==> src/rtl/bus_arbiter.sv <==
// -----------------------------------------------------------------------------
// bus_arbiter
//
// Shares one streaming output bus among NUM_REQ requesters. A requester raises
// req with a burst length on req_numSteps; the arbiter picks a winner while
// idle, pulses req_start for it and then forwards exactly that many words from
// the owner to the output with no added latency. A zero-length grant
// consumes the request without entering BURST.
//
// Configuration macro:
//   BUS_ARBITER_ROUNDROBIN_EN  defined   -> round-robin, search starts one past
//                                           the last winner
//                              undefined -> fixed priority, lowest index wins
//
// Ports:
//   clk             in   clock, all state on rising edge
//   rst             in   asynchronous reset, active low
//   req             in   [NUM_REQ]        burst request (level)
//   req_numSteps    in   [NUM_REQ*CNT_W]  burst length per requester
//   req_start       out  [NUM_REQ]        one-hot grant pulse
//   in_data         in   [NUM_REQ*W]      data per requester
//   in_isReady      in   [NUM_REQ]        requester offers a word
//   in_canReceive   out  [NUM_REQ]        arbiter accepts a word
//   out_data        out  [W]              forwarded word
//   out_isReady     out                   word valid towards downstream
//   out_canReceive  in                    downstream can accept
//   out_isLast      out                   final word of the burst
//   busy            out                   burst in progress
//   owner           out  [$clog2(NUM_REQ)] current/last granted requester
// -----------------------------------------------------------------------------
module bus_arbiter #(
    parameter int NUM_REQ = 4,
    parameter int W       = 64,
    parameter int CNT_W   = 8
) (
    input  logic                         clk,
    input  logic                         rst,
    input  logic [NUM_REQ-1:0]           req,
    input  logic [NUM_REQ*CNT_W-1:0]     req_numSteps,
    output logic [NUM_REQ-1:0]           req_start,
    input  logic [NUM_REQ*W-1:0]         in_data,
    input  logic [NUM_REQ-1:0]           in_isReady,
    output logic [NUM_REQ-1:0]           in_canReceive,
    output logic [W-1:0]                 out_data,
    output logic                         out_isReady,
    input  logic                         out_canReceive,
    output logic                         out_isLast,
    output logic                         busy,
    output logic [$clog2(NUM_REQ)-1:0]   owner
);

    localparam int OW = $clog2(NUM_REQ);

    typedef enum logic {
        ST_IDLE,
        ST_BURST
    } state_t;

    state_t            state_q, state_d;
    logic [CNT_W-1:0]  cnt_q, cnt_d;
    logic [OW-1:0]     owner_q, owner_d;
`ifdef BUS_ARBITER_ROUNDROBIN_EN
    logic [OW-1:0]     ptr_q, ptr_d;
`endif

    logic [OW-1:0]     win;
    logic [CNT_W-1:0]  win_steps;
    logic [W-1:0]      sel_data;
    logic              sel_ready;
    logic              can_rx;
    logic              xfer;

    // Winner selection. Loops run from lowest to highest priority so that the
    // last match written is the highest-priority requester.
    always_comb begin
        win = '0;
`ifdef BUS_ARBITER_ROUNDROBIN_EN
        for (int k = NUM_REQ; k >= 1; k--) begin
            logic [OW-1:0] idx;
            idx = OW'((int'(ptr_q) + k) % NUM_REQ);
            if (req[idx]) begin
                win = idx;
            end
        end
`else
        for (int i = NUM_REQ - 1; i >= 0; i--) begin
            if (req[OW'(i)]) begin
                win = OW'(i);
            end
        end
`endif
    end

    // Slice muxes for the winner's burst length and the owner's data lane.
    always_comb begin
        win_steps = '0;
        sel_data  = '0;
        sel_ready = 1'b0;
        for (int i = 0; i < NUM_REQ; i++) begin
            if (win == OW'(i)) begin
                win_steps = req_numSteps[i*CNT_W +: CNT_W];
            end
            if (owner_q == OW'(i)) begin
                sel_data  = in_data[i*W +: W];
                sel_ready = in_isReady[OW'(i)];
            end
        end
    end

    always_comb begin
        state_d       = state_q;
        cnt_d         = cnt_q;
        owner_d       = owner_q;
`ifdef BUS_ARBITER_ROUNDROBIN_EN
        ptr_d         = ptr_q;
`endif
        req_start     = '0;
        in_canReceive = '0;
        out_isReady   = 1'b0;
        out_isLast    = 1'b0;
        out_data      = '0;
        can_rx        = 1'b0;
        xfer          = 1'b0;

        case (state_q)
            ST_IDLE: begin
                // rst gating keeps the combinational grant silent while the
                // asynchronous reset is held.
                if (rst && (req != '0)) begin
                    req_start[win] = 1'b1;
                    owner_d        = win;
                    cnt_d          = win_steps;
`ifdef BUS_ARBITER_ROUNDROBIN_EN
                    ptr_d          = win;
`endif
                    if (win_steps != '0) begin
                        state_d = ST_BURST;
                    end
                end
            end
            ST_BURST: begin
                can_rx                 = out_canReceive && (cnt_q != '0);
                in_canReceive[owner_q] = can_rx;
                xfer                   = can_rx && sel_ready;
                out_isReady            = xfer;
                out_isLast             = xfer && (cnt_q == CNT_W'(1));
                // Data is zeroed between transfers so it never carries X.
                out_data               = xfer ? sel_data : '0;
                if (xfer) begin
                    cnt_d = cnt_q - CNT_W'(1);
                    if (cnt_q == CNT_W'(1)) begin
                        state_d = ST_IDLE;
                    end
                end
            end
            default: begin
                state_d = ST_IDLE;
            end
        endcase
    end

    always_ff @(posedge clk or negedge rst) begin
        if (!rst) begin
            state_q <= ST_IDLE;
            cnt_q   <= '0;
            owner_q <= '0;
`ifdef BUS_ARBITER_ROUNDROBIN_EN
            ptr_q   <= OW'(NUM_REQ - 1);
`endif
        end else begin
            state_q <= state_d;
            cnt_q   <= cnt_d;
            owner_q <= owner_d;
`ifdef BUS_ARBITER_ROUNDROBIN_EN
            ptr_q   <= ptr_d;
`endif
        end
    end

    assign busy  = (state_q == ST_BURST);
    assign owner = owner_q;

endmodule

==> config.mk <==
export PLATFORM = ihp-sg13g2
export DESIGN_NAME = bus_arbiter
export DESIGN_NICKNAME = d
export VERILOG_FILES = /design/src/rtl/bus_arbiter.sv
export SDC_FILE = /design/constraint.sdc
export NUM_CORES = 1
export LEC_CHECK = 0
export BUFFER_PORTS_ARGS = -buffer_cell sg13g2_buf_2
export CAP_MARGIN = 20
export CORE_ASPECT_RATIO = 1.4
export CORE_MARGIN = 20
export CORE_UTILIZATION = 33
export DETAILED_ROUTE_END_ITERATION = 12
export PLACE_DENSITY = 0.89
export SLEW_MARGIN = 30
export SYNTH_ARGS = -nofsm -noshare
export SYNTH_HDL_FRONTEND = slang
export SYNTH_SLANG_ARGS = --single-unit
==> constraint.sdc <==
create_clock -name clk -period 1.8 [get_ports clk]
set_input_delay 0.27 -clock clk [delete_from_list [all_inputs] [get_ports clk]]
set_output_delay 0.27 -clock clk [all_outputs]
set_load 0.05 [all_outputs]
Word-level counts from Yosys, hierarchy flattened
Cells that the tools add are included.
- bits in registers: 11
- bits in latches: 0
- memory bits (writable): 0
- bits in read-only memories: 0
- bits of input ports: 299
- output and inout port bits: 77
- memories: 0
- add/sub/neg operators: 1
- multipliers: 0
- divide/modulo/power cells: 0
- order comparisons: 4
- eq/ne operators: 9
- shift-type cells: 0
- mux-type cells: 33
- bitwise operators: 2
- reductions and logical operators: 13
- operator list (kind ; count):
    two-way mux 64 bit ; 6
    two-way mux 8 bit ; 6
    one-hot mux 8 bit (2 select lines) ; 1
    nonzero test 8 bit ; 2
    two-way mux 1 bit ; 14
    two-way mux 4 bit ; 3
    equality test 2 bit (second input constant) ; 4
    equality test 8 x 1 -> 1 bit (second input constant) ; 1
    subtractor 8 x 1 -> 8 bit (second input constant) ; 1
    logical AND 1 bit ; 6
    less-than comparator 2 x 3 -> 1 bit (second input constant) ; 2
    bitwise AND 4 bit ; 1
    demux 1 bit (select 2 bit) ; 2
    equality test 2 x 1 -> 1 bit (second input constant) ; 2
    >= comparator 2 x 1 -> 1 bit (second input constant) ; 2
    zero test 2 bit ; 2
    AND reduction 2 bit ; 2
    nonzero test 4 bit ; 1
    inequality test 2 x 1 -> 1 bit (second input constant) ; 1
    inequality test 2 bit (second input constant) ; 1
    one-hot mux 1 bit (2 select lines) ; 1
    NOT 1 bit ; 1

Longest topological paths before layout
Gate-level depths: netlist (run 1).
- depth in word-level cells: 11
- mapped depth: 7
- depth with buffers taken out: 6

Worst setup path after synthesis (run 1)
Ideal clock, no wire load.
- kind: reg-to-output
- start: reg owner_q[0] (netlist: owner[0])
- end: out out_isLast
- data arrival time: 1.368 ns
- data required time: 1.530 ns
- path slack: 0.162 ns
- cell stages (with the launch flop): 5
- path buffers: 1
- path through: dfrbpq_1 -> buf_4 -> nand2_1 -> a21o_1 -> nor4_1
- word-level cells in the longest chain between the ends: 8
- elaborated cells between the ends (all ways): 9
- ends and longest elaborated chain (element ; RTL line ; RTL):
    from (decl) ; 61 ; logic [OW-1:0] owner_q, owner_d;
    from (signal assigned) ; 173 ; owner_q <= owner_d;
    zero test 2 bit ; 103 ; if (owner_q == OW'(i)) begin
    two-way mux 1 bit ; 103 ;
    two-way mux 1 bit * (3 in a row) ; 103 ;
    logical AND 1 bit * ; 144 ; xfer = can_rx && sel_ready;
    logical AND 1 bit * ; 146 ; out_isLast = xfer && (cnt_q == CNT_W'(1));
    two-way mux 1 bit * ; 125 ; case (state_q)
    to (decl) ; 47 ; output logic out_isLast,
Every way passes the cells marked *; elsewhere a longest branch is shown, timed or not. The select of a mux whose other input is x is not followed.

Worst setup path in the final report (run 1)
- start: reg owner_q[0] (netlist: owner[0])
- end: out out_data[9]
- word-level cells in the longest chain between the ends: 8
- elaborated cells between the ends (all ways): 15
- ends and longest elaborated chain (element ; RTL line ; RTL):
    zero test 2 bit ; 103 ;
    two-way mux 1 bit (4 in a row) ; 103 ;
    logical AND 1 bit ; 144 ;
    two-way mux 64 bit * ; 148 ; out_data = xfer ? sel_data : '0;
    two-way mux 64 bit * ; 125 ;
    to (decl) ; 44 ; output logic [W-1:0] out_data,
Marks and branches as above.

==> reports/results.ini, run 1 <==
[critical_path]
critPathTopFamily=buffers and inverters
arrival_ns=1.37
path_buf_inv=3
startpoint=owner[0]
crit_chain=nand2b_1 > a21o_1 > nand2b_2 > buf_4 > buf_1 > nor2_1 > buf_2
crit_type=flip-flop to output port
crit_path_start_kind=flip-flop
end_kind=output port
worst-path-max-fanout=8
cp_data_required_time_ns=1.53
cpPeakStageDelay_ns=0.21
reg2reg_depth=6
cp_num_cells=7
crit_path_top_delay_cell=dfrbpq_1
timing.rr.start=busy

[flow_run]
cap_violations=0

[synth]
synth_ff_type=dfrbpq_1
avgSynthCellArea_um2=10.6
synth.area.top_cells=a21oi_1 (18%), and2_1 (18%), dfrbpq_1 (14%), nor2_1 (14%), buf_8 (4.8%)
yosysSeqAreaShare_pct=14.4
syn_inst=322
ys_ff_latch=10
synth_top_area_share_pct=17.8
synth.cell_area_um2=3410
netlist.top_cell.by_area=a21oi_1
synthTopCellsByCount=a21oi_1 (67), nor2_1 (67), and2_1 (66), buf_1 (19), o21ai_1 (11)
synth_warnings=1
synth_cell_types=31

[place]
place_congestion=0.666
portBuffers=224
hpwl_um=14000

[detailed_routing]
drc=0
dr.first_iter.drc_count=162
vias=3063
wl_metal4_um=634
via_per_inst=5.44
first_pass_iters=4
drt-total-wl_um=15400
routedLengthmetal2_um=6910
post_drt_wl_per_cell_um=27.4
wl_metal3_um=7860
ant_nets=0

[clocking]
cts_hold_buf=0
clock_latency_ns=0.17
cts_made_buffers=3
path_clk_slew_ns=0.04
clkSinkCount=10
htree_num_levels=1
post_cts.repair.setup_buffers=0
max-clock-path-buffers=2
cts_tree=done
root_buffer=buf_4

[sta]
whs_ns=0.320
tightest_slew_ns=0.359
fmax_ghz=0.608
finalClockSkew_ns=0.00187
hold_violations=0
slew_violations=0
fin_setup_tns_ns=0
min_period_ns=1.64
finalCritPeriodShare_pct=91.3
rsz0062_at_grt=no
finalSetupViolations=0
relSlewSlack_pct=85.7
drv_fanout=0

[layout]
drive_gt1_share_pct=43.2
diodes=0
syn_to_final_growth_pct=61.5
fin_nets=864
fill_cells=608

[global_routing]
grtUsagemetal3_pct=16.7
grt_busiest_layer=Metal2
grt_usage_pct=9.71
antenna_found_initial=0
grt.overflow.total=0
grt_pass1_vias=2923
use_metal4_pct=0.369
grt_max_degree=9
grt_pass1_wl_um=21600
use_metal2_pct=22.4

[die]
core-area_um2=10000
nWellTaps=0
die-area_um2=20200
initial_core_util_pct=34.1
die_w_um=126
fp-row-count=31
die_h_um=160
pin_count=376

[power]
p_per_area_nw_per_um2=221
power_leakage_uw=0.316
finalPower_uw=1220
peakVddDrop_mv=1.62

[status]
status=finished clean

[min_path]
min_path_type=input port to async pin

final timing paths:
path	to	slack, ns
setup / recovery	out_data[9]	0.16
hold / removal	cnt_q[4]	0.32
setup reg to reg	cnt_q[3]	0.59
hold reg to reg	cnt_q[7]	0.33
max in group asynchronous	cnt_q[0]	1.22
min in group clk	cnt_q[7]	0.33
layout by cell type, fill, tap and decap left out, types with 2 or more instances in the layout:
master / instances
buf_2: 229
a21oi_1: 67
nor2_1: 67
and2_1: 66
buf_1: 31
o21ai_1: 11
dfrbpq_1: 10
mux2_1: 8
inv_1: 7
nand2_1: 6
nand2b_1: 6
a21o_1: 6
nor4_1: 5
tielo: 5
nor3_1: 4
nand3_1: 4
nand3b_1: 4
a22oi_1: 4
buf_4: 4
nor4_2: 3
nor2b_1: 3
nand4_1: 3
nor2_2: 2
worst reg2reg max path, delay by kind of cell (launching register included):
| kind | cells | stage delay, ns |
|---|---|---|
| AND/OR/NAND/NOR | 1 | 0.25 |
| buffers and inverters | 3 | 0.40 |
| flip-flops | 1 | 0.19 |
| AO/OA/AOI/OAI | 2 | 0.25 |
layout make-up:
class	count	area [um2]	share of cell area, %
multi-input cells	275	2550	46.4
repair buffers	262	2340	42.5
flip-flops and latches	10	490	8.89
inverters	8	45.4	0.823
clock buffers	3	43.5	0.790
tie cells	5	36.3	0.659
metal layers:
| metal | up-vias | part of all wire (%) |
|---|---|---|
| Metal1 | 1567 | - |
| Metal2 | 1379 | 45 |
| Metal4 | 0 | 4.1 |
| Metal5 | - | 0 |
| Metal3 | 117 | 51 |
state kept, by name (all words and copies together) (netlist names):
signal,count
owner,1
cnt_q,8
busy,1
cell families (layout without fill, tap and decap cells):
| kind of cell | after synthesis | count (layout) | share of synthesized area (%) |
|---|---|---|---|
| mux | 8 | 8 | 4.25 |
| simple gates | 178 | 178 | 45.6 |
| flops | 10 | 10 | 14.4 |
| buf+inv | 36 | 273 | 10.9 |
| other cells | 1 | 5 | 0.213 |
| compound gates | 89 | 89 | 24.7 |
repair_timing:
action	CTS	global route
resized for setup	0	1
endpoints found under the setup margin	0	1
hold endpoints to repair	0	0
metrics by stage:
step                      instances  cell area (um2)  util, %  setup slack [ns]
after detailed placement        560             5460     54.5             0.259
final                           563             5510     55.0             0.157
after global placement          560             5460     54.5             0.315
after global routing            563             5510     55.0            0.0565
after CTS                       563             5500     54.9             0.116
after floorplan                 326             3440        -             0.162
report_power, final:
group / switching, uW / internal [uW] / total (uW)
Combinational: 421 / 279 / 700
Sequential: 45.4 / 366 / 412
Clock: 46.7 / 61.1 / 108
Total: 513 / 706 / 1220
Power figures use the tool's default switching activity.
==> run 2, diff against run 1 <==
==> constraint.sdc (replaced) <==
create_clock -name clk -period 1.9 [get_ports clk]
set_input_delay 0.285 -clock clk [delete_from_list [all_inputs] [get_ports clk]]
set_output_delay 0.285 -clock clk [all_outputs]
set_load 0.1 [all_outputs]
==> run 2 against run 1 <==
Net effect: via count grew 1.3%; clock power about the same; power rose by 18%; sequential power fell by 4%; clock skew increased by 0.0033 ns; die area is the same; final area up 15%; sequential cell count stayed put; largest cell class is now buffers.
==> reports/results.ini, run 2 (synthesis gave the netlist of run 1 again) <==
[critical_path]
arrival_ns=1.47  ; was 1.37 ns
cp_data_required_time_ns=1.62  ; was 1.53 ns
end_kind=output port  ; unchanged
worst-path-max-fanout=8  ; unchanged
crit_path_start_kind=flip-flop  ; unchanged
crit_type=flip-flop to output port  ; unchanged

[min_path]
min_path_type=input port to async pin  ; unchanged

[sta]
finalCritPeriodShare_pct=92.5
relSlewSlack_pct=85.8  ; was 85.7%
min_period_ns=1.76
hold_violations=0  ; unchanged
whs_ns=0.335  ; was 0.320 ns
finalSetupViolations=0  ; unchanged
tightest_slew_ns=0.356  ; was 0.359 ns
fmax_ghz=0.569
fin_setup_tns_ns=0  ; unchanged
finalClockSkew_ns=0.00520  ; was 0.00187 ns
rsz0062_at_grt=no  ; unchanged
slew_violations=0  ; unchanged
drv_fanout=0  ; unchanged

[global_routing]
grt_max_degree=9  ; unchanged
antenna_found_initial=0  ; unchanged
grt_usage_pct=10.1  ; was 9.71%
grt.overflow.total=0  ; unchanged
grt_pass1_vias=2803  ; was 2923
grt_pass1_wl_um=22300  ; was 21600 um

[detailed_routing]
post_drt_wl_per_cell_um=28.4  ; was 27.4 um
vias=3104  ; was 3063
routedLengthmetal2_um=7230  ; was 6910 um
drt-total-wl_um=15900  ; was 15400 um
via_per_inst=5.54  ; was 5.44
dr.first_iter.drc_count=205  ; was 162
wl_metal3_um=8010  ; was 7860 um
first_pass_iters=4  ; unchanged
wl_metal4_um=666  ; was 634 um
drc=0  ; unchanged
ant_nets=0  ; unchanged

[place]
portBuffers=224  ; unchanged
place_inst=556  ; was 560
hpwl_um=14300  ; was 14000 um
place_congestion=0.644  ; was 0.666

[layout]
fin_nets=861  ; was 864
diodes=0  ; unchanged
final_common_cell=buf_2  ; unchanged
final_cell_mix=buf_2 (198), a21oi_1 (67), nor2_1 (67)  ; was buf_2 (229), a21oi_1 (67), nor2_1 (67)
drive_gt1_share_pct=43.8  ; was 43.2%
largest_register_ffs=8  ; unchanged
largest_register=cnt_q  ; unchanged
syn_to_final_growth_pct=85.3  ; was 61.5%
fin_util_pct=63.2  ; was 55.0%
final_cells=560  ; was 563

[flow_run]
cap_violations=0  ; unchanged

[die]
fp-row-count=31  ; unchanged
pin_count=376  ; unchanged
die_w_um=126  ; unchanged
initial_core_util_pct=34.1  ; unchanged
die-area_um2=20200  ; unchanged
nWellTaps=0  ; unchanged
die_h_um=160  ; unchanged
core-area_um2=10000  ; unchanged

[power]
finalPower_uw=1440  ; was 1220 uW
p_per_area_nw_per_um2=228  ; was 221 nW/um2
peakVddDrop_mv=2.25  ; was 1.62 mV
power_leakage_uw=0.300  ; was 0.316 uW

[clocking]
clkSinkCount=10  ; unchanged
cts_hold_buf=0  ; unchanged
path_clk_slew_ns=0.04  ; about the same
clock_latency_ns=0.17  ; about the same
cts_tree=done  ; unchanged
root_buffer=buf_4  ; unchanged
cts_made_buffers=3  ; unchanged
max-clock-path-buffers=2  ; unchanged
htree_num_levels=1  ; unchanged

[status]
status=finished clean  ; unchanged

-- run 2: cell types whose count changed in the layout (fill, tap and decap cells not counted), sizes merged --
cell / delta
buf: -3
-- run 2: timing repair --
action	in CTS	in global routing
hold endpoints to repair	0	0
endpoints found under the setup margin	0	32
setup buffers	0	1
gates resized for setup	0	5
-- run 2: area by class of cell --
| cell class | instances | area (um2) |
|---|---|---|
| repair buffers | 259 | 3150 |
| tie cells | 5 | 36.3 |
| clock buffers | 3 | 43.5 |
| inverters | 8 | 45.4 |
| fillers | 525 | 3690 |
| flip-flops and latches | 10 | 492 |
| multi-input cells | 275 | 2560 |
-- run 2: critical path, cell delays in order, from the launching register on --
cell      delay, ns
dfrbpq_2       0.23
nand2b_1       0.14
a21o_1         0.18
nand2b_2       0.18
buf_1          0.13
buf_1          0.11
nor2_1         0.18
buf_16         0.14
-- run 2: final timing paths --
kind | startpoint | to | slack, ns | cells after the start
hold reg to reg | cnt_q[7] | cnt_q[7] | 0.34 | 2
max in group asynchronous | rst | cnt_q[1] | 1.30 | 2
setup reg to reg | cnt_q[2] | cnt_q[0] | 0.63 | 7
min in group clk | cnt_q[7] | cnt_q[7] | 0.34 | 2
setup / recovery | owner[0] | out_data[27] | 0.14 | 7
hold / removal | rst | owner[0] | 0.34 | 1
-- run 2: per-layer routing --
layer   global-route usage [%]  vias to the layer above  share of wire [%]
Metal5                       0                        -                  0
Metal1                       -                     1555                  -
Metal3                    17.0                      120                 50
Metal4                   0.323                        0                4.2
Metal2                    23.7                     1429                 45
-- run 2: through the flow --
step                worst slack [ns]  instance area [um2]
global placement               0.250                 6250
finish                         0.142                 6330
global route                  0.0468                 6330
floorplan                     -0.168                 3460
detailed placement             0.193                 6250
CTS                           0.0450                 6300
-- run 2: report_power, final --
| group | internal (uW) | total, uW | switching [uW] |
|---|---|---|---|
| sequential | 347 | 397 | 49.6 |
| clock | 58.0 | 108 | 49.6 |
| combinational | 355 | 939 | 584 |
==> run 3, diff against run 2 <==
--- a/config.mk
+++ b/config.mk
@@ -5,13 +5,14 @@
 export SDC_FILE = /design/constraint.sdc
 export NUM_CORES = 1
 export LEC_CHECK = 0
+export ABC_AREA = 1
 export BUFFER_PORTS_ARGS = -buffer_cell sg13g2_buf_2
 export CAP_MARGIN = 20
 export CORE_ASPECT_RATIO = 1.4
 export CORE_MARGIN = 20
-export CORE_UTILIZATION = 33
+export CORE_UTILIZATION = 35
 export DETAILED_ROUTE_END_ITERATION = 12
-export PLACE_DENSITY = 0.89
+export PLACE_DENSITY = 0.9
 export SLEW_MARGIN = 30
 export SYNTH_ARGS = -nofsm -noshare
 export SYNTH_HDL_FRONTEND = slang
==> run 3 against run 2 <==
Net effect: cell count is 8.9% higher; first-iteration DRC count is 0.49% lower; synthesized cell count is 11% higher; register-to-register slack got worse by 0.07 ns; combinational power increased to 4.6 times the previous value; final area up 29%; largest cell class unchanged; largest power group unchanged; highest routed layer is now Metal5.
==> reports/results.ini, run 3 <==
[status]
status=finished clean  ; unchanged

[power]
p_per_area_nw_per_um2=602  ; was 228 nW/um2
power_leakage_uw=0.268  ; was 0.300 uW
pwr-share-comb_pct=88.0  ; was 65.0%
finalPower_uw=4910  ; was 1440 uW
p_sw_uw=2630  ; was 683 uW
clockPowerShare_pct=2.3  ; was 7.5%
seqPwrFrac_pct=9.7  ; was 27.5%
p_int_uw=2280  ; was 760 uW
sw_frac_of_total_pct=53.5  ; was 47.3%
peakVddDrop_mv=6.20  ; was 2.25 mV

[global_routing]
grt.overflow.total=0  ; unchanged
grt_pass1_vias=3281  ; was 2803
grt_pass1_wl_um=25600  ; was 22300 um
grt_max_degree=9  ; unchanged
grt_usage_pct=11.4  ; was 10.1%
antenna_found_initial=0  ; unchanged

[detailed_routing]
dr.first_iter.drc_count=204  ; was 205
first_pass_iters=5  ; was 4
drt-total-wl_um=18000  ; was 15900 um
via_per_inst=5.38  ; was 5.54
drc=0  ; unchanged
post_drt_wl_per_cell_um=29.5  ; was 28.4 um
ant_nets=0  ; unchanged
vias=3279  ; was 3104

[clocking]
clock_latency_ns=0.17  ; about the same
path_clk_slew_ns=0.04  ; about the same
root_buffer=buf_4  ; unchanged
cts_tree=done  ; unchanged
cts_made_buffers=3  ; unchanged
clkSinkCount=10  ; unchanged
max-clock-path-buffers=2  ; unchanged
htree_num_levels=1  ; unchanged

[min_path]
min_path_type=input port to async pin  ; unchanged

[sta]
hold_violations=0  ; unchanged
slew_violations=0  ; unchanged
finalCritPeriodShare_pct=95.2  ; was 92.5%
tightest_slew_ns=0.309  ; was 0.356 ns
relSlewSlack_pct=87.7  ; was 85.8%
min_period_ns=1.81  ; was 1.76 ns
finalClockSkew_ns=0.00366  ; was 0.00520 ns
finalSetupViolations=0  ; unchanged
drv_fanout=0  ; unchanged
fmax_ghz=0.553  ; was 0.569 GHz
fin_setup_tns_ns=0  ; unchanged

[critical_path]
crit_path_start_kind=flip-flop  ; unchanged
arrival_ns=1.52  ; was 1.47 ns
path_buf_inv=4  ; was 3
crit_chain=nor2_1 > nor2b_2 > a21oi_2 > nand3_1 > and2_2 > buf_4 > buf_4 > buf_4 > nor2_2 > buf_16  ; was nand2b_1 > a21o_1 > nand2b_2 > buf_1 > buf_1 > nor2_1 > buf_16
cpMostUsedCell=buf_4  ; was buf_1
crit_path_top_delay_cell=dfrbpq_1  ; was dfrbpq_2
critPathTopFamily=simple AND/OR/NAND/NOR gates  ; unchanged
crit_type=flip-flop to output port  ; unchanged
cpPeakStageDelay_ns=0.22  ; was 0.23 ns
worst-path-max-fanout=8  ; unchanged
cp_data_required_time_ns=1.62  ; about the same
end_kind=output port  ; unchanged

[synth]
synth_warnings=1  ; unchanged
synth.area.top_cells=nor2b_1 (17%), a21oi_1 (16%), dfrbpq_1 (13%), nor2_2 (12%), nor2_1 (7.6%)  ; was a21oi_1 (18%), and2_1 (18%), dfrbpq_1 (14%), nor2_1 (14%), buf_8 (4.8%)
ys_ff_latch=10  ; unchanged
synth_cell_types=27  ; was 31
synthTopCellsByCount=nor2b_1 (69), a21oi_1 (68), nor2_2 (43), nor2_1 (39), nand2_1 (32)  ; was a21oi_1 (67), nor2_1 (67), and2_1 (66), buf_1 (19), o21ai_1 (11)
yosysSeqAreaShare_pct=13.1  ; was 14.4%
syn_inst=358  ; was 322
synth.cell_area_um2=3750  ; was 3410 um2
synth_ff_type=dfrbpq_1  ; unchanged
netlist.top_cell.by_area=nor2b_1  ; was a21oi_1
synth_top_area_share_pct=16.7  ; was 17.8%
avgSynthCellArea_um2=10.5  ; was 10.6 um2
synth_most_common_cell=nor2b_1

[die]
fp-row-count=31  ; unchanged
core-area_um2=10200  ; was 10000 um2
nWellTaps=0  ; unchanged
pin_count=376  ; unchanged
die_w_um=127  ; was 126 um
initial_core_util_pct=36.8  ; was 34.1%
die_h_um=162  ; was 160 um
die-area_um2=20700  ; was 20200 um2

[layout]
final_cell_mix=buf_2 (167), nor2b_1 (69), a21oi_1 (68)  ; was buf_2 (198), a21oi_1 (67), nor2_1 (67)
diodes=0  ; unchanged
fin_nets=910  ; was 861
fill_cells=348  ; was 525
syn_to_final_growth_pct=118  ; was 85.3%
largest_register_ffs=8  ; unchanged
largest_register=cnt_q  ; unchanged
final_common_cell=buf_2  ; unchanged
drive_gt1_share_pct=48.4  ; was 43.8%

[place]
portBuffers=224  ; unchanged
place_congestion=0.665  ; was 0.644
hpwl_um=16200  ; was 14300 um

[flow_run]
cap_violations=0  ; unchanged

-- run 3: changes by cell type after synthesis, sizes merged, moves of 4 or more --
| cell | before | now |
|---|---|---|
| nor2b | 3 | 70 |
| and2 | 66 | 1 |
| nand2 | 7 | 33 |
| nor2 | 69 | 82 |
| inv | 8 | 17 |
| mux2 | 8 | 0 |
| nor4 | 8 | 0 |
| buf | 28 | 35 |
| nand4 | 3 | 9 |
| a21o | 6 | 2 |
| nand3b | 4 | 0 |
| o21ai | 11 | 15 |
-- run 3: cells by family (layout without fill, tap and decap cells) --
| logic type | count (synthesis) | after routing | share of synthesized area, % |
|---|---|---|---|
| flip-flops | 10 | 10 | 13.1 |
| other | 1 | 5 | 0.194 |
| AND/OR/NAND/NOR | 206 | 206 | 49.1 |
| XOR/XNOR | 2 | 2 | 0.774 |
| AO/OA/AOI/OAI | 87 | 87 | 21.4 |
| buffers and inverters | 52 | 300 | 15.4 |
-- run 3: power groups by stage --
| stage | combinational [uW] | sequential (uW) | clock (uW) |
|---|---|---|---|
| floorplan | 2410 | 494 | 0 |
| global placement | 4090 | 465 | 0 |
| detailed placement | 4230 | 471 | 0 |
| CTS | 4260 | 468 | 114 |
| global route | 4520 | 486 | 124 |
| finish | 4320 | 476 | 114 |
-- run 3: worst paths after layout --
path                            startpoint  slack (ns)  cells after the start      endpoint
worst max-delay path              cnt_q[4]        0.09                     10  out_data[26]
worst min-delay path                   rst        0.31                      1          busy
worst max register to register    cnt_q[4]        0.56                      9          busy
worst min register to register    cnt_q[7]        0.34                      2      cnt_q[7]
max in group asynchronous              rst        1.30                      2      cnt_q[4]
min in group clk                  cnt_q[7]        0.34                      2      cnt_q[7]
-- run 3: worst reg2reg max path: cells and delay by family (launching register included) --
kind	cells	stage delay [ns]
buffers and inverters	2	0.27
AND/OR/NAND/NOR	6	0.65
flip-flops	1	0.22
AO/OA/AOI/OAI	1	0.09
-- run 3: per-layer routing --
metal   wire length, um  track usage (%)
Metal5                2                0
Metal4              709           0.0679
Metal3             7940             17.8
Metal2             9320             29.1
-- run 3: what timing repair did --
item                                    CTS  global route
gates resized for setup                   4             6
pin swaps                                 0             2
setup buffers                             3            11
hold buffers                              0             0
endpoints found under the setup margin   44            50
-- run 3: metrics by stage --
step | hold WS (ns) | area (um2) | util [%] | worst slack (ns) | instances
finish | 0.313 | 8160 | 80.2 | 0.0911 | 610
global route | 0.311 | 8160 | 80.2 | -0.0250 | 610
CTS | 0.304 | 8070 | 79.3 | 0.0274 | 599
detailed placement | 0.321 | 7990 | 78.5 | 0.0219 | 592
global placement | 0.303 | 7990 | 78.5 | 0.127 | 592
floorplan | 0.286 | 3800 | - | -0.0616 | 362
-- run 3: layout make-up --
type                    count  area, um2  share of cell area (%)
repair buffers            279       4790                    58.7
multi-input cells         295       2700                    33.0
flip-flops and latches     10        497                    6.09
inverters                  17       94.3                    1.16
clock buffers               4       50.8                   0.622
tie cells                   5       36.3                   0.445
